[config.mk]
export PLATFORM = ihp-sg13g2
export DESIGN_NAME = gpr_wb_ctrl
export DESIGN_NICKNAME = d
export VERILOG_FILES = /design/src/rtl/gpr_wb_ctrl.sv
export SDC_FILE = /design/constraint.sdc
export NUM_CORES = 1
export LEC_CHECK = 0
export BUFFER_PORTS_ARGS = -buffer_cell sg13g2_buf_2
export CORE_MARGIN = 20
export CORE_UTILIZATION = 30
export CTS_CLUSTER_DIAMETER = 200
export DETAILED_ROUTE_END_ITERATION = 6
export PLACE_DENSITY = 0.51
export SYNTH_ARGS = -nofsm -noshare
export SYNTH_HDL_FRONTEND = slang
export SYNTH_SLANG_ARGS = --single-unit
[constraint.sdc]
create_clock -name clk -period 3.9 [get_ports clk]
set_input_delay 0.975 -clock clk [delete_from_list [all_inputs] [get_ports clk]]
set_output_delay 0.975 -clock clk [all_outputs]
set_load 0.02 [all_outputs]
[src/rtl/gpr_wb_ctrl.sv]
// gpr_wb_ctrl: GPR writeback arbiter with 2-entry load FIFO and busy scoreboard; define WB_LOAD_BYPASS_EN to let loads skip an empty FIFO
module gpr_wb_ctrl (
  input  logic        clk,
  input  logic        reset,
  input  logic        alu_valid,
  input  logic [4:0]  alu_addr,
  input  logic [31:0] alu_data,
  input  logic        ld_valid,
  input  logic [4:0]  ld_addr,
  input  logic [31:0] ld_data,
  output logic        ld_ready,
  input  logic        iss_valid,
  input  logic [4:0]  iss_addr,
  output logic        iss_hazard,
  output logic [31:0] busy,
  output logic        gpr_we_n,
  output logic [4:0]  gpr_wr_addr,
  output logic [31:0] gpr_wr_data
);
  logic [4:0]  f_addr [2];
  logic [31:0] f_data [2];
  logic        wr_ptr, rd_ptr;
  logic [1:0]  count;
  logic [31:0] busy_q, set_mask, clr_mask;
  logic        push, pop, byp, sel_v;
  logic [4:0]  sel_addr;
  logic [31:0] sel_data;
  assign ld_ready = count != 2'd2;
`ifdef WB_LOAD_BYPASS_EN
  assign byp = ld_valid && ld_ready && !alu_valid && count == 2'd0;
`else
  assign byp = 1'b0;
`endif
  assign push = ld_valid && ld_ready && !byp;
  assign pop = !alu_valid && count != 2'd0;
  assign busy = {busy_q[31:1], 1'b0};
  assign iss_hazard = iss_valid && busy[iss_addr] && iss_addr != 5'd0;
  // pick the single write for this cycle: ALU first, then FIFO head, then a bypassed load
  always_comb begin
    sel_v = alu_valid || pop || byp;
    sel_addr = alu_valid ? alu_addr : pop ? f_addr[rd_ptr] : ld_addr;
    sel_data = alu_valid ? alu_data : pop ? f_data[rd_ptr] : ld_data;
    clr_mask = sel_v ? 32'd1 << sel_addr : 32'd0;
    set_mask = (iss_valid && iss_addr != 5'd0) ? 32'd1 << iss_addr : 32'd0;
  end
  // FIFO payload storage; contents are don't-care until count says otherwise
  always_ff @(posedge clk) begin
    if (push) begin
      f_addr[wr_ptr] <= ld_addr;
      f_data[wr_ptr] <= ld_data;
    end
  end
  // FIFO pointers/count, scoreboard and registered GPR write port
  always_ff @(posedge clk) begin
    if (reset) begin
      wr_ptr <= 1'b0;
      rd_ptr <= 1'b0;
      count <= 2'd0;
      busy_q <= 32'd0;
      gpr_we_n <= 1'b1;
      gpr_wr_addr <= 5'd0;
      gpr_wr_data <= 32'd0;
    end else begin
      wr_ptr <= wr_ptr ^ push;
      rd_ptr <= rd_ptr ^ pop;
      count <= count + {1'b0, push} - {1'b0, pop};
      busy_q <= (busy_q & ~clr_mask) | set_mask;
      gpr_we_n <= !(sel_v && sel_addr != 5'd0);
      if (sel_v && sel_addr != 5'd0) begin
        gpr_wr_addr <= sel_addr;
        gpr_wr_data <= sel_data;
      end
    end
  end
endmodule

Yosys cells after proc, flatten, opt, wreduce, memory -nomap -nowiden
Memory sizes are Yosys's and may differ from the RTL's. A register that Yosys moved wholly into a read port is not among the register bits.
Index checks and enable logic that the tools add are counted.
- $add $sub $neg: 2
- magnitude comparators: 1
- equality and inequality tests: 1
- shift operators: 2
- multiplexer cells: 12
- bitwise logic cells: 5
- reductions and logical operators: 12
- operators by type and width (kind ; count):
    $mux W32 ; 4
    $shl A1 B5 Y32 const A ; 2
    $and A32 B32 Y32 ; 1
    $not A32 Y32 ; 1
    $or A32 B32 Y32 ; 1
    $mux W5 ; 2
    $reduce_bool A5 Y1 ; 2
    $logic_and A1 B1 Y1 ; 6
    $lt A5 B6 Y1 const B ; 1
    $bmux W1 S5 ; 1
    $mux W1 ; 5
    $add A2 B1 Y2 ; 1
    $logic_not A1 Y1 ; 2
    $ne A2 B2 Y1 const B ; 1
    $reduce_bool A2 Y1 ; 1
    $sub A2 B1 Y2 ; 1
    $xor A1 B1 Y1 ; 2
    $logic_or A1 B1 Y1 ; 1
- flip-flop bits (word level): 74
- memory bits (writable): 74
- input port bits: 84
- logic and storage cells: 44
- memories: 2
- memories (name ; words ; width ; rd ports ; clocked after Yosys merged registers in ; write ports ; line ; RTL):
    f_data ; 2 ; 32 ; 1 ; 1 ; 1 ; 21 ; logic [31:0] f_data [2];
    f_addr ; 2 ; 5 ; 1 ; 1 ; 1 ; 20 ; logic [4:0] f_addr [2];

Logic depth before layout (Yosys ltp)
Gate-level depths: netlist of run 1.
- depth after elaboration: 9
- gate-level depth with buffers: 11

Worst setup path after synthesis of run 1
OpenSTA, ideal clock, no wires.
- path type: input to output
- start point: input port iss_addr[0]
- end point: output port iss_hazard
- arrival: 1.824 ns
- required time: 2.925 ns
- slack: 1.101 ns
- cell stages on the path: 6
- cells stage by stage: buf_2 -> buf_2 -> mux4_1 -> mux2_1 -> a22oi_1 -> nand2_1
- word-level cells in the longest chain between the ends: 4
- RTL lines (what ; line ; RTL):
    start, declared ; 13 ; input logic [4:0] iss_addr,
    $bmux W1 S5 ; 37 ; assign iss_hazard = iss_valid && busy[iss_addr] && iss_addr != 5'd0;
    $mux W1 (implied by the code) ; 37 ;
    $logic_and A1 B1 Y1 ; 37 ;
    $logic_and A1 B1 Y1 (*) ; 37 ;
    end, declared ; 14 ; output logic iss_hazard,
Every way passes the cells marked *; elsewhere a longest branch is shown, timed or not. The select of a mux whose other input is x is not followed.

Worst setup path in the final report of run 1
- start point: input port iss_addr[1]
- end point: output port iss_hazard
The elaborated chain is that of the path after synthesis.

==> metrics.txt, run 1 <==
syn avg cell area=17.24 µm²; pins over their slew limit=0; Primary FF master, synth=dfrbpq_1; CP Max Fanout=7; Via density=6.025; fin crit share=74.66%; max incr delay on CP=approximately 0.22 ns; pins over their fanout limit=1; Leakage=a little over 2000 nW; CTS clk-pin slew, worst paths=0.03 ns; Critical-path top delay cell=nor2b_1; Max-cap violations=0; Setup crit start kind=input port; Metal2 Wirelength=19.50 mm; status=finished, violations left; CTS resizes=0; htree depth=5; Seq/Total Area, Yosys=a little under half; DR top layer=Metal4; area fraction in compound gates after synthesis=about 13%; failing checks=max-fanout violations; Worst VDD drop=5.787 mV; first-pass GRT wire length=58.63 mm; WS Path Type=in -> out; worst skew pair latency=0.37 ns; HP Class=reg -> reg; CTS Buf Count=a little under 50; fin nets=1341; CP Data Arrival Time=slightly below 2 ns; Hold Buf Count CTS=0; drt pass-1 iters=4; Tapcells=0; worst path cell trace=buf_2 > buf_1 > nor2b_1 > a22oi_1 > o21ai_1 > a22oi_1 > nand2_1 > buf_2; setup TNS=0 ns; multiplexer area fraction after synthesis=13.85%; postcts setup bufs=0; clk buf depth=3; io pins=~160; GPL Wtd Cong=0.5170; die height=267.7 µm; Area Growth Syn to Fin=24.91%; XOR/XNOR Fraction of Synth Area=less than 1%; Max Freq=0.3435 GHz; Netlist cell types=35; Fin. Hold Viols=0; main combinational cell family by area after synthesis=simple AND/OR/NAND/NOR gates; Metal3 WL=19.03 mm; initial antenna violation count=0; Std-Cell Rows=59; Synth Instances=roughly 900; min Tclk post-route=roughly 2.9 ns; crit path capture type=primary output; DRC=0; Antenna Nets Post-Route=0; Total GRT Usage=under 10%; die area=0.07165 mm²; FF+latch count, synth=~150; Die Wd=about 270 µm; R2R setup slack=around 1.9 ns; Synth Warn #=1; Routed Metal4 length=roughly 830 µm; drt initial violations=about 370; Worst Path Required=2.92 ns; Simple-Gate Fraction of Synth Area=19.64%; Final setup viols=0; clock net sink count=147; vias=around 7600; worst hold slack=0.2833 ns; drt total wl=39.36 mm; cell area after synthesis=approximately 0.016 mm²; share of cells above drive strength 1=around 16%; actual slew at the worst max-slew pin=0.6848 ns; Pwr per Cell Area=245.3 mW/mm²; worst min-delay path startpoint=f_addr[0][0]; largest net degree at the start of global routing=17; I/O Buffers=154; Initial Util=30.65%; final core utilization=38.28%; clk_skew=0.004924 ns; Antenna Cells=0; vias in the first global route=between 8000 and 9000; CTS tree=built; Detailed Place HPWL=31.67 mm; grt ovf=0; CORE AREA=between 0.05 and 0.06 mm²; RSZ-0062 raised after global routing=no; crit path from=iss_addr[1]; slew margin rel.=about 73%; DR WL/cell=31.04 µm; root buffer cell=buf_8; FF-to-FF Start=rd_ptr; Fill cells=3297
-- per-stage QoR --
step | cells | instance area, µm² | worst slack, ns | power (mW)
final | 1268 | 19430 | 0.9884 | 4.764
after global routing | 1268 | 19430 | 0.8756 | 4.949
after CTS | 1268 | 19430 | 0.9995 | 4.800
after detailed placement | 1206 | 17850 | 1.003 | 2.998
after global placement | 1206 | 17850 | 1.020 | 2.991
after floorplan | 1048 | 16610 | 1.101 | 2.800
-- layer usage --
layer | vias to the layer above | track usage (%)
Metal4 | 0 | 0.04779
Metal3 | 146 | 12.39
Metal1 | 3967 | -
Metal5 | - | 0
Metal2 | 3527 | 16.58
-- synthesized netlist by cell type, types with 4 or more instances --
library cell	number	area, µm²
a21o_1	8	101.6
a21oi_1	27	244.9
a221oi_1	50	725.8
a22oi_1	61	661.8
and2_1	27	244.9
and4_1	4	58.06
buf_1	66	479.0
buf_2	24	217.7
buf_8	6	141.5
dfrbpq_1	147	7201
inv_1	37	201.4
mux2_1	104	1887
mux4_1	7	266.7
nand2_1	72	522.5
nand2b_1	20	181.4
nand3_1	46	417.3
nand3b_1	25	317.5
nand4_1	36	391.9
nor2_1	22	159.7
nor2b_1	47	426.4
nor3_1	13	117.9
o21ai_1	29	263.1
-- logic make-up after synthesis --
family,Yosys count
AO/OA/AOI/OAI,175
XOR/XNOR,1
buffers and inverters,136
flip-flops,147
multiplexers,111
other,2
AND/OR/NAND/NOR,330
-- placed cells by master (no fill, tap or decap) --
master,n
buf_2,154
dfrbpq_1,147
tiehi,147
mux2_1,104
buf_1,102
nand2_1,72
a22oi_1,61
inv_1,50
a221oi_1,50
nor2b_1,47
nand3_1,46
nand4_1,36
buf_8,33
o21ai_1,29
and2_1,27
a21oi_1,27
nand3b_1,25
nor2_1,22
nand2b_1,20
buf_16,16
nor3_1,13
a21o_1,8
mux4_1,7
and4_1,4
and3_2,3
or3_1,3
or2_1,3
nor4_1,3
and3_1,3
nor2_2,1
nor3_2,1
or4_1,1
xnor2_1,1
tielo,1
buf_4,1
-- state kept, by name (all words and copies together) (netlist names) --
name / flops
busy_q: 31
count: 2
wr_ptr: 1
f_data: 64
f_addr: 10
gpr_wr_addr: 5
rd_ptr: 1
gpr_wr_data: 32
gpr_we_n: 1
-- critical path: cells and delay by family --
kind | cells | cell delay [ns]
buffers and inverters | 3 | 0.38
AO/OA/AOI/OAI | 3 | 0.29
AND/OR/NAND/NOR | 2 | 0.28
-- final timing paths --
path	end	depth (start not counted)
setup / recovery	iss_hazard	8
hold / removal	f_addr[0][0]	2
setup reg to reg	gpr_wr_data[26]	7
hold reg to reg	f_addr[0][0]	2
-- area by class of cell --
class                   count  area [µm²]  share of cell area, %
clock buffers              49        1504                  7.743
clock inverters            13       70.76                 0.3643
inverters                  37       201.4                  1.037
multi-input cells         617        7221                  37.18
flip-flops and latches    147        7201                  37.07
tie cells                 148        1074                  5.530
repair buffers            257        2152                  11.08
-- report_power, final --
part / switching, mW / internal [mW] / total, mW
clock network: 0.563 / 1.23 / 1.79
registers: 0.0733 / 2.30 / 2.37
logic: 0.320 / 0.284 / 0.603
total: 0.956 / 3.81 / 4.76
Note: power is estimated with default switching activity, not from simulation.
==> run 2, diff against run 1 <==
==> constraint.sdc (replaced) <==
create_clock -name clk -period 3.05 [get_ports clk]
set_input_delay 0.7625 -clock clk [delete_from_list [all_inputs] [get_ports clk]]
set_output_delay 0.7625 -clock clk [all_outputs]
set_load 0.02 [all_outputs]
==> metrics.txt, run 2 (synthesis results as in run 1) <==
CP most frequent cell=buf_2; crit path capture type=primary output (unchanged); clk buf depth=3 (unchanged); max incr delay on CP=0.30 ns (was 0.22 ns); Die Wd=267.7 µm (unchanged); fin crit share=a little over four fifths; Antenna Nets Post-Route=0 (unchanged); Setup crit start kind=input port (unchanged); Final setup viols=0 (unchanged); number of flip-flops in the largest register=64 (unchanged); clock net sink count=147 (unchanged); Total GRT Usage=7.079% (was 7.154%); grt ovf=0 (unchanged); Via density=5.954 (was 6.025); DRC=0 (unchanged); worst hold slack=0.2819 ns (was 0.2833 ns); share of cells above drive strength 1=16.94% (was 16.48%); Leakage=2054 nW (was 2042 nW); Fill cells=3244 (was 3297); pins over their slew limit=0 (unchanged); biggest regs=f_data: 64 flops, gpr_wr_data: 32 flops, busy_q: 31 flops (unchanged); Max-cap violations=0 (unchanged); Tapcells=0 (unchanged); pins over their fanout limit=1 (unchanged); Antenna Cells=0 (unchanged); slew margin rel.=82.47% (was 72.69%); CTS tree=built (unchanged); Area Growth Syn to Fin=24.99% (was 24.91%); drt total wl=39.07 mm (was 39.36 mm); FF-to-FF Start=rd_ptr (unchanged); CTS clk-pin slew, worst paths=0.02 ns (was 0.03 ns); Worst Path Required=2.29 ns (was 2.92 ns); Std-Cell Rows=59 (unchanged); actual slew at the worst max-slew pin=0.4396 ns (was 0.6848 ns); die height=267.7 µm (unchanged); min Tclk post-route=2.576 ns; GPL Wtd Cong=0.5136 (was 0.5170); crit path from=iss_addr[0] (was iss_addr[1]); drt initial violations=385 (was 372); CTS resizes=0 (unchanged); initial antenna violation count=0 (unchanged); failing checks=max-fanout violations (unchanged); CORE AREA=0.05074 mm² (unchanged); Detailed Place HPWL=31.16 mm (was 31.67 mm); Worst VDD drop=14.34 mV (was 5.787 mV); RSZ-0062 raised after global routing=no (unchanged); Initial Util=30.65% (unchanged); DR WL/cell=30.78 µm (was 31.04 µm); first-pass GRT wire length=57.79 mm (was 58.63 mm); worst path cell trace=buf_2 > buf_1 > mux4_1 > mux2_1 > a22oi_1 > nand2_1 > buf_2 (was buf_2 > buf_1 > nor2b_1 > a22oi_1 > o21ai_1 > a22oi_1 > nand2_1 > buf_2); CP Data Arrival Time=1.81 ns (was 1.94 ns); drt pass-1 iters=5 (was 4); io pins=156 (unchanged); most common cell after layout, fill and taps aside=buf_2 (unchanged); Hold Buf Count CTS=0 (unchanged); fin nets=1342 (was 1341); root buffer cell=buf_8 (unchanged); vias in the first global route=7976 (was 8020); WS Path Type=in -> out (unchanged); I/O Buffers=154 (unchanged); largest net degree at the start of global routing=17 (unchanged); Critical-path top delay cell=mux4_1 (was nor2b_1); htree depth=5 (unchanged); worst min-delay path startpoint=f_addr[1][1] (was f_addr[0][0]); HP Class=reg -> reg (unchanged); worst skew pair latency=0.37 ns (about the same); Max Freq=0.3882 GHz; status=finished, violations left (unchanged); CP Max Fanout=8 (was 7); Pwr per Cell Area=313.8 mW/mm² (was 245.3 mW/mm²); CTS Buf Count=49 (unchanged); vias=7556 (was 7640); postcts setup bufs=0 (unchanged); die area=0.07165 mm² (unchanged); clk_skew=0.009138 ns (was 0.004924 ns); Fin. Hold Viols=0 (unchanged); most frequent cells in the layout=buf_2, dfrbpq_1, tiehi (unchanged); setup TNS=0 ns (unchanged); largest register by flop count=f_data (unchanged)
run 2: cell types whose count changed in the layout (fill, tap and decap cells not counted):
cell	delta
buf_1	-5
buf_2	+7
buf_4	-1
run 2: stage by stage:
stage               cells  utilization [%]  area (µm²)  setup slack, ns  power (mW)
floorplan            1048                -       16610           0.6759       3.580
global placement     1207            35.20       17860           0.4865       3.824
detailed placement   1207            35.20       17860           0.4756       3.832
CTS                  1269            38.31       19440           0.4702       6.139
global route         1269            38.31       19440           0.4040       6.326
finish               1269            38.31       19440           0.4738       6.100
run 2: cell type report:
cell class	count	area, µm²	area share, %
Clock buffer	49	1504	7.738
Inverter	37	201.4	1.036
Timing Repair Buffer	258	2165	11.14
Tie cell	148	1074	5.526
Sequential cell	147	7201	37.05
Clock inverter	13	70.76	0.3640
Multi-Input combinational cell	617	7221	37.15
run 2: critical path: cells and delay by family:
family | cells | cell delay (ns)
buffers and inverters | 3 | 0.47
and+or+nand+nor | 1 | 0.06
muxes | 2 | 0.43
AOI/OAI and AO/OA | 1 | 0.09
run 2: layer usage:
| layer | part of all wire (%) | global-route usage [%] | vias to the layer above | wire (µm) |
|---|---|---|---|---|
| Metal1 | - | - | 3967 | - |
| Metal2 | 50 | 16.33 | 3440 | 19370 |
| Metal3 | 48 | 12.32 | 147 | 18940 |
| Metal4 | 1.9 | 0.05376 | 2 | 746 |
| Metal5 | 0.013 | 0 | - | 5 |
run 2: power by group:
part           switching, mW  internal [mW]  total [mW]
registers             0.0956           2.94        3.03
clock network          0.726           1.57        2.29
logic                  0.408          0.364       0.772
run 2: final timing paths:
check	end	slack, ns	depth (start not counted)
worst max-delay path	iss_hazard	0.47	7
worst min-delay path	f_addr[1][1]	0.28	2
worst max register to register	gpr_wr_data[12]	1.18	8
worst min register to register	f_addr[1][1]	0.28	2
==> run 3, diff against run 2 <==
==> constraint.sdc (replaced) <==
create_clock -name clk -period 2.4 [get_ports clk]
set_input_delay 0.6 -clock clk [delete_from_list [all_inputs] [get_ports clk]]
set_output_delay 0.6 -clock clk [all_outputs]
set_load 0.02 [all_outputs]
==> metrics.txt, run 3 (synthesis results as in run 1) <==
DRC=0 (unchanged); io pins=156 (unchanged); Net Sw Frac=19.91% (was 20.15%); grt ovf=0 (unchanged); post-layout worst setup margin=0.2596 ns (was 0.4738 ns); clk buf depth=3 (unchanged); CTS tree=built (unchanged); CP most frequent cell=buf_2 (unchanged); share of cells above drive strength 1=17.19% (was 16.94%); Metal3 WL=18.56 mm (was 18.94 mm); fin crit share=89.18%; DR WL/cell=30.28 µm (was 30.78 µm); drt total wl=38.76 mm (was 39.07 mm); r2r endpoint=gpr_wr_data[15] (was gpr_wr_data[12]); vias=7516 (was 7556); most frequent cells in the layout=buf_2, dfrbpq_1, tiehi (unchanged); Fill cells=3237 (was 3244); fin nets=1353 (was 1342); WS Path Type=in -> out (unchanged); Detailed Place HPWL=31.34 mm (was 31.16 mm); Critical-path top delay cell=mux4_1 (unchanged); Via density=5.872 (was 5.954); I/O Buffers=154 (unchanged); CP Data Arrival Time=1.54 ns (was 1.81 ns); clock net sink count=147 (unchanged); largest net degree at the start of global routing=17 (unchanged); worst path cell trace=buf_2 > buf_2 > mux4_1 > mux2_1 > a22oi_1 > nand2_1 > buf_2 (was buf_2 > buf_1 > mux4_1 > mux2_1 > a22oi_1 > nand2_1 > buf_2); Die Wd=267.7 µm (unchanged); RSZ-0062 raised after global routing=no (unchanged); Setup crit start kind=input port (unchanged); vias in the first global route=8142 (was 7976); Max-cap violations=0 (unchanged); Antenna Nets Post-Route=0 (unchanged); Initial Util=30.65% (unchanged); clock network fraction of total power=37.5% (was 37.6%); Max Freq=0.4672 GHz; drt initial violations=397 (was 385); HP Class=reg -> reg (unchanged); CTS Buf Count=49 (unchanged); die height=267.7 µm (unchanged); min Tclk post-route=roughly 2.1 ns; crit path from=iss_addr[0] (unchanged); drt pass-1 iters=5 (unchanged); Hold Buf Count CTS=0 (unchanged); Worst VDD drop=9.421 mV (was 14.34 mV); worst skew pair latency=0.38 ns (was 0.37 ns); actual slew at the worst max-slew pin=0.3874 ns (was 0.4396 ns); largest register by flop count=f_data (unchanged); crit path capture type=primary output (unchanged); sequential power share=49.7% (about the same); setup TNS=0 ns (unchanged); number of flip-flops in the largest register=64 (unchanged); first-pass GRT wire length=58.10 mm (was 57.79 mm); max incr delay on CP=0.28 ns (was 0.30 ns); Std-Cell Rows=59 (unchanged); Final setup viols=0 (unchanged); R2R setup slack=0.59 ns (was 1.18 ns); most common cell after layout, fill and taps aside=buf_2 (unchanged); DR top layer=Metal4 (was Metal5); CTS clk-pin slew, worst paths=0.03 ns (was 0.02 ns); initial antenna violation count=0 (unchanged); biggest regs=f_data: 64 flops, gpr_wr_data: 32 flops, busy_q: 31 flops (unchanged); clk_skew=0.01157 ns (was 0.009138 ns); htree depth=5 (unchanged); Tapcells=0 (unchanged); placed cell area=0.01799 mm² (was 0.01786 mm²); Metal2 Wirelength=19.28 mm (was 19.37 mm); pins over their slew limit=0 (unchanged); Logic pwr share=12.8% (was 12.7%); Area Growth Syn to Fin=25.78% (was 24.99%); pins over their fanout limit=1 (unchanged); postcts setup bufs=0 (unchanged); CORE AREA=0.05074 mm² (unchanged); die area=0.07165 mm² (unchanged); slew margin rel.=84.55% (was 82.47%); Pwr per Cell Area=395.8 mW/mm² (was 313.8 mW/mm²); Leakage=2052 nW (was 2054 nW); GPL Wtd Cong=0.5139 (was 0.5136); R2R cell count=8 (unchanged); CTS resizes=0 (unchanged); Fin. Hold Viols=0 (unchanged); internal power=6.198 mW (was 4.868 mW); FF-to-FF Start=rd_ptr (unchanged); Net Switching=1.542 mW (was 1.229 mW); root buffer cell=buf_8 (unchanged); Total GRT Usage=7.111% (was 7.079%); Routed Metal4 length=919 µm (was 746 µm); Antenna Cells=0 (unchanged); design area=0.01956 mm² (was 0.01944 mm²); Worst setup endpoint=iss_hazard (unchanged); Worst Path Required=1.80 ns (was 2.29 ns); CP Max Fanout=8 (unchanged); worst slack, placed=0.2350 ns (was 0.4756 ns); status=finished, violations left (unchanged); failing checks=max-fanout violations (unchanged)
==> run 3: cell types whose count changed in the layout (fill, tap and decap cells not counted), sizes merged <==
cell	previous run	this run
buf	307	318
==> run 3: worst max-delay path: cells and delay by family <==
kind	cells	cell delay, ns
muxes	2	0.41
AOI/OAI and AO/OA	1	0.10
and+or+nand+nor	1	0.06
buffers and inverters	3	0.36
==> run 3: cell type report <==
cell class	instances	area [µm²]	share of cell area, %
inverters	37	201.4	1.030
tie cells	148	1074	5.491
flip-flops and latches	147	7201	36.81
clock inverters	13	70.76	0.3617
clock buffers	49	1504	7.689
multi-input cells	617	7221	36.92
repair buffers	269	2288	11.70
==> run 3: how the worst min path moves through the flow <==
stage / to / startpoint / slack, ns / depth (start not counted)
2_1_floorplan: f_addr[0][0] / f_addr[0][0] / 0.26 / 2
3_3_place_gp: f_addr[1][3] / f_addr[1][3] / 0.27 / 2
3_5_place_dp: f_addr[1][3] / f_addr[1][3] / 0.28 / 2
4_1_cts: f_addr[1][0] / f_addr[1][0] / 0.28 / 2
5_1_grt: f_addr[1][3] / f_addr[1][3] / 0.30 / 2
6_report: f_addr[1][0] / f_addr[1][0] / 0.28 / 2
==> run 3: through the flow <==
| stage | util (%) | hold WS, ns | std cells | power, mW |
|---|---|---|---|---|
| global route | 38.55 | 0.2983 | 1280 | 8.062 |
| CTS | 38.55 | 0.2837 | 1280 | 7.820 |
| detailed placement | 35.45 | 0.2771 | 1218 | 4.882 |
| floorplan | - | 0.2623 | 1048 | 4.550 |
| global placement | 35.45 | 0.2727 | 1218 | 4.872 |
| finish | 38.55 | 0.2809 | 1280 | 7.741 |
==> run 3: per-layer routing <==
| metal | track usage [%] | vias up |
|---|---|---|
| Metal4 | 0.2210 | 0 |
| Metal3 | 12.35 | 140 |
| Metal1 | - | 3990 |
| Metal2 | 16.27 | 3386 |
| Metal5 | 0 | - |
==> run 3: power groups by stage <==
| stage | combinational [mW] | clock (mW) | sequential, mW |
|---|---|---|---|
| after floorplan | 0.669 | 0 | 3.88 |
| after global placement | 0.995 | 0 | 3.88 |
| after detailed placement | 0.998 | 0 | 3.88 |
| after CTS | 1.00 | 2.96 | 3.86 |
| after global routing | 1.10 | 3.08 | 3.88 |
| final | 0.988 | 2.90 | 3.85 |
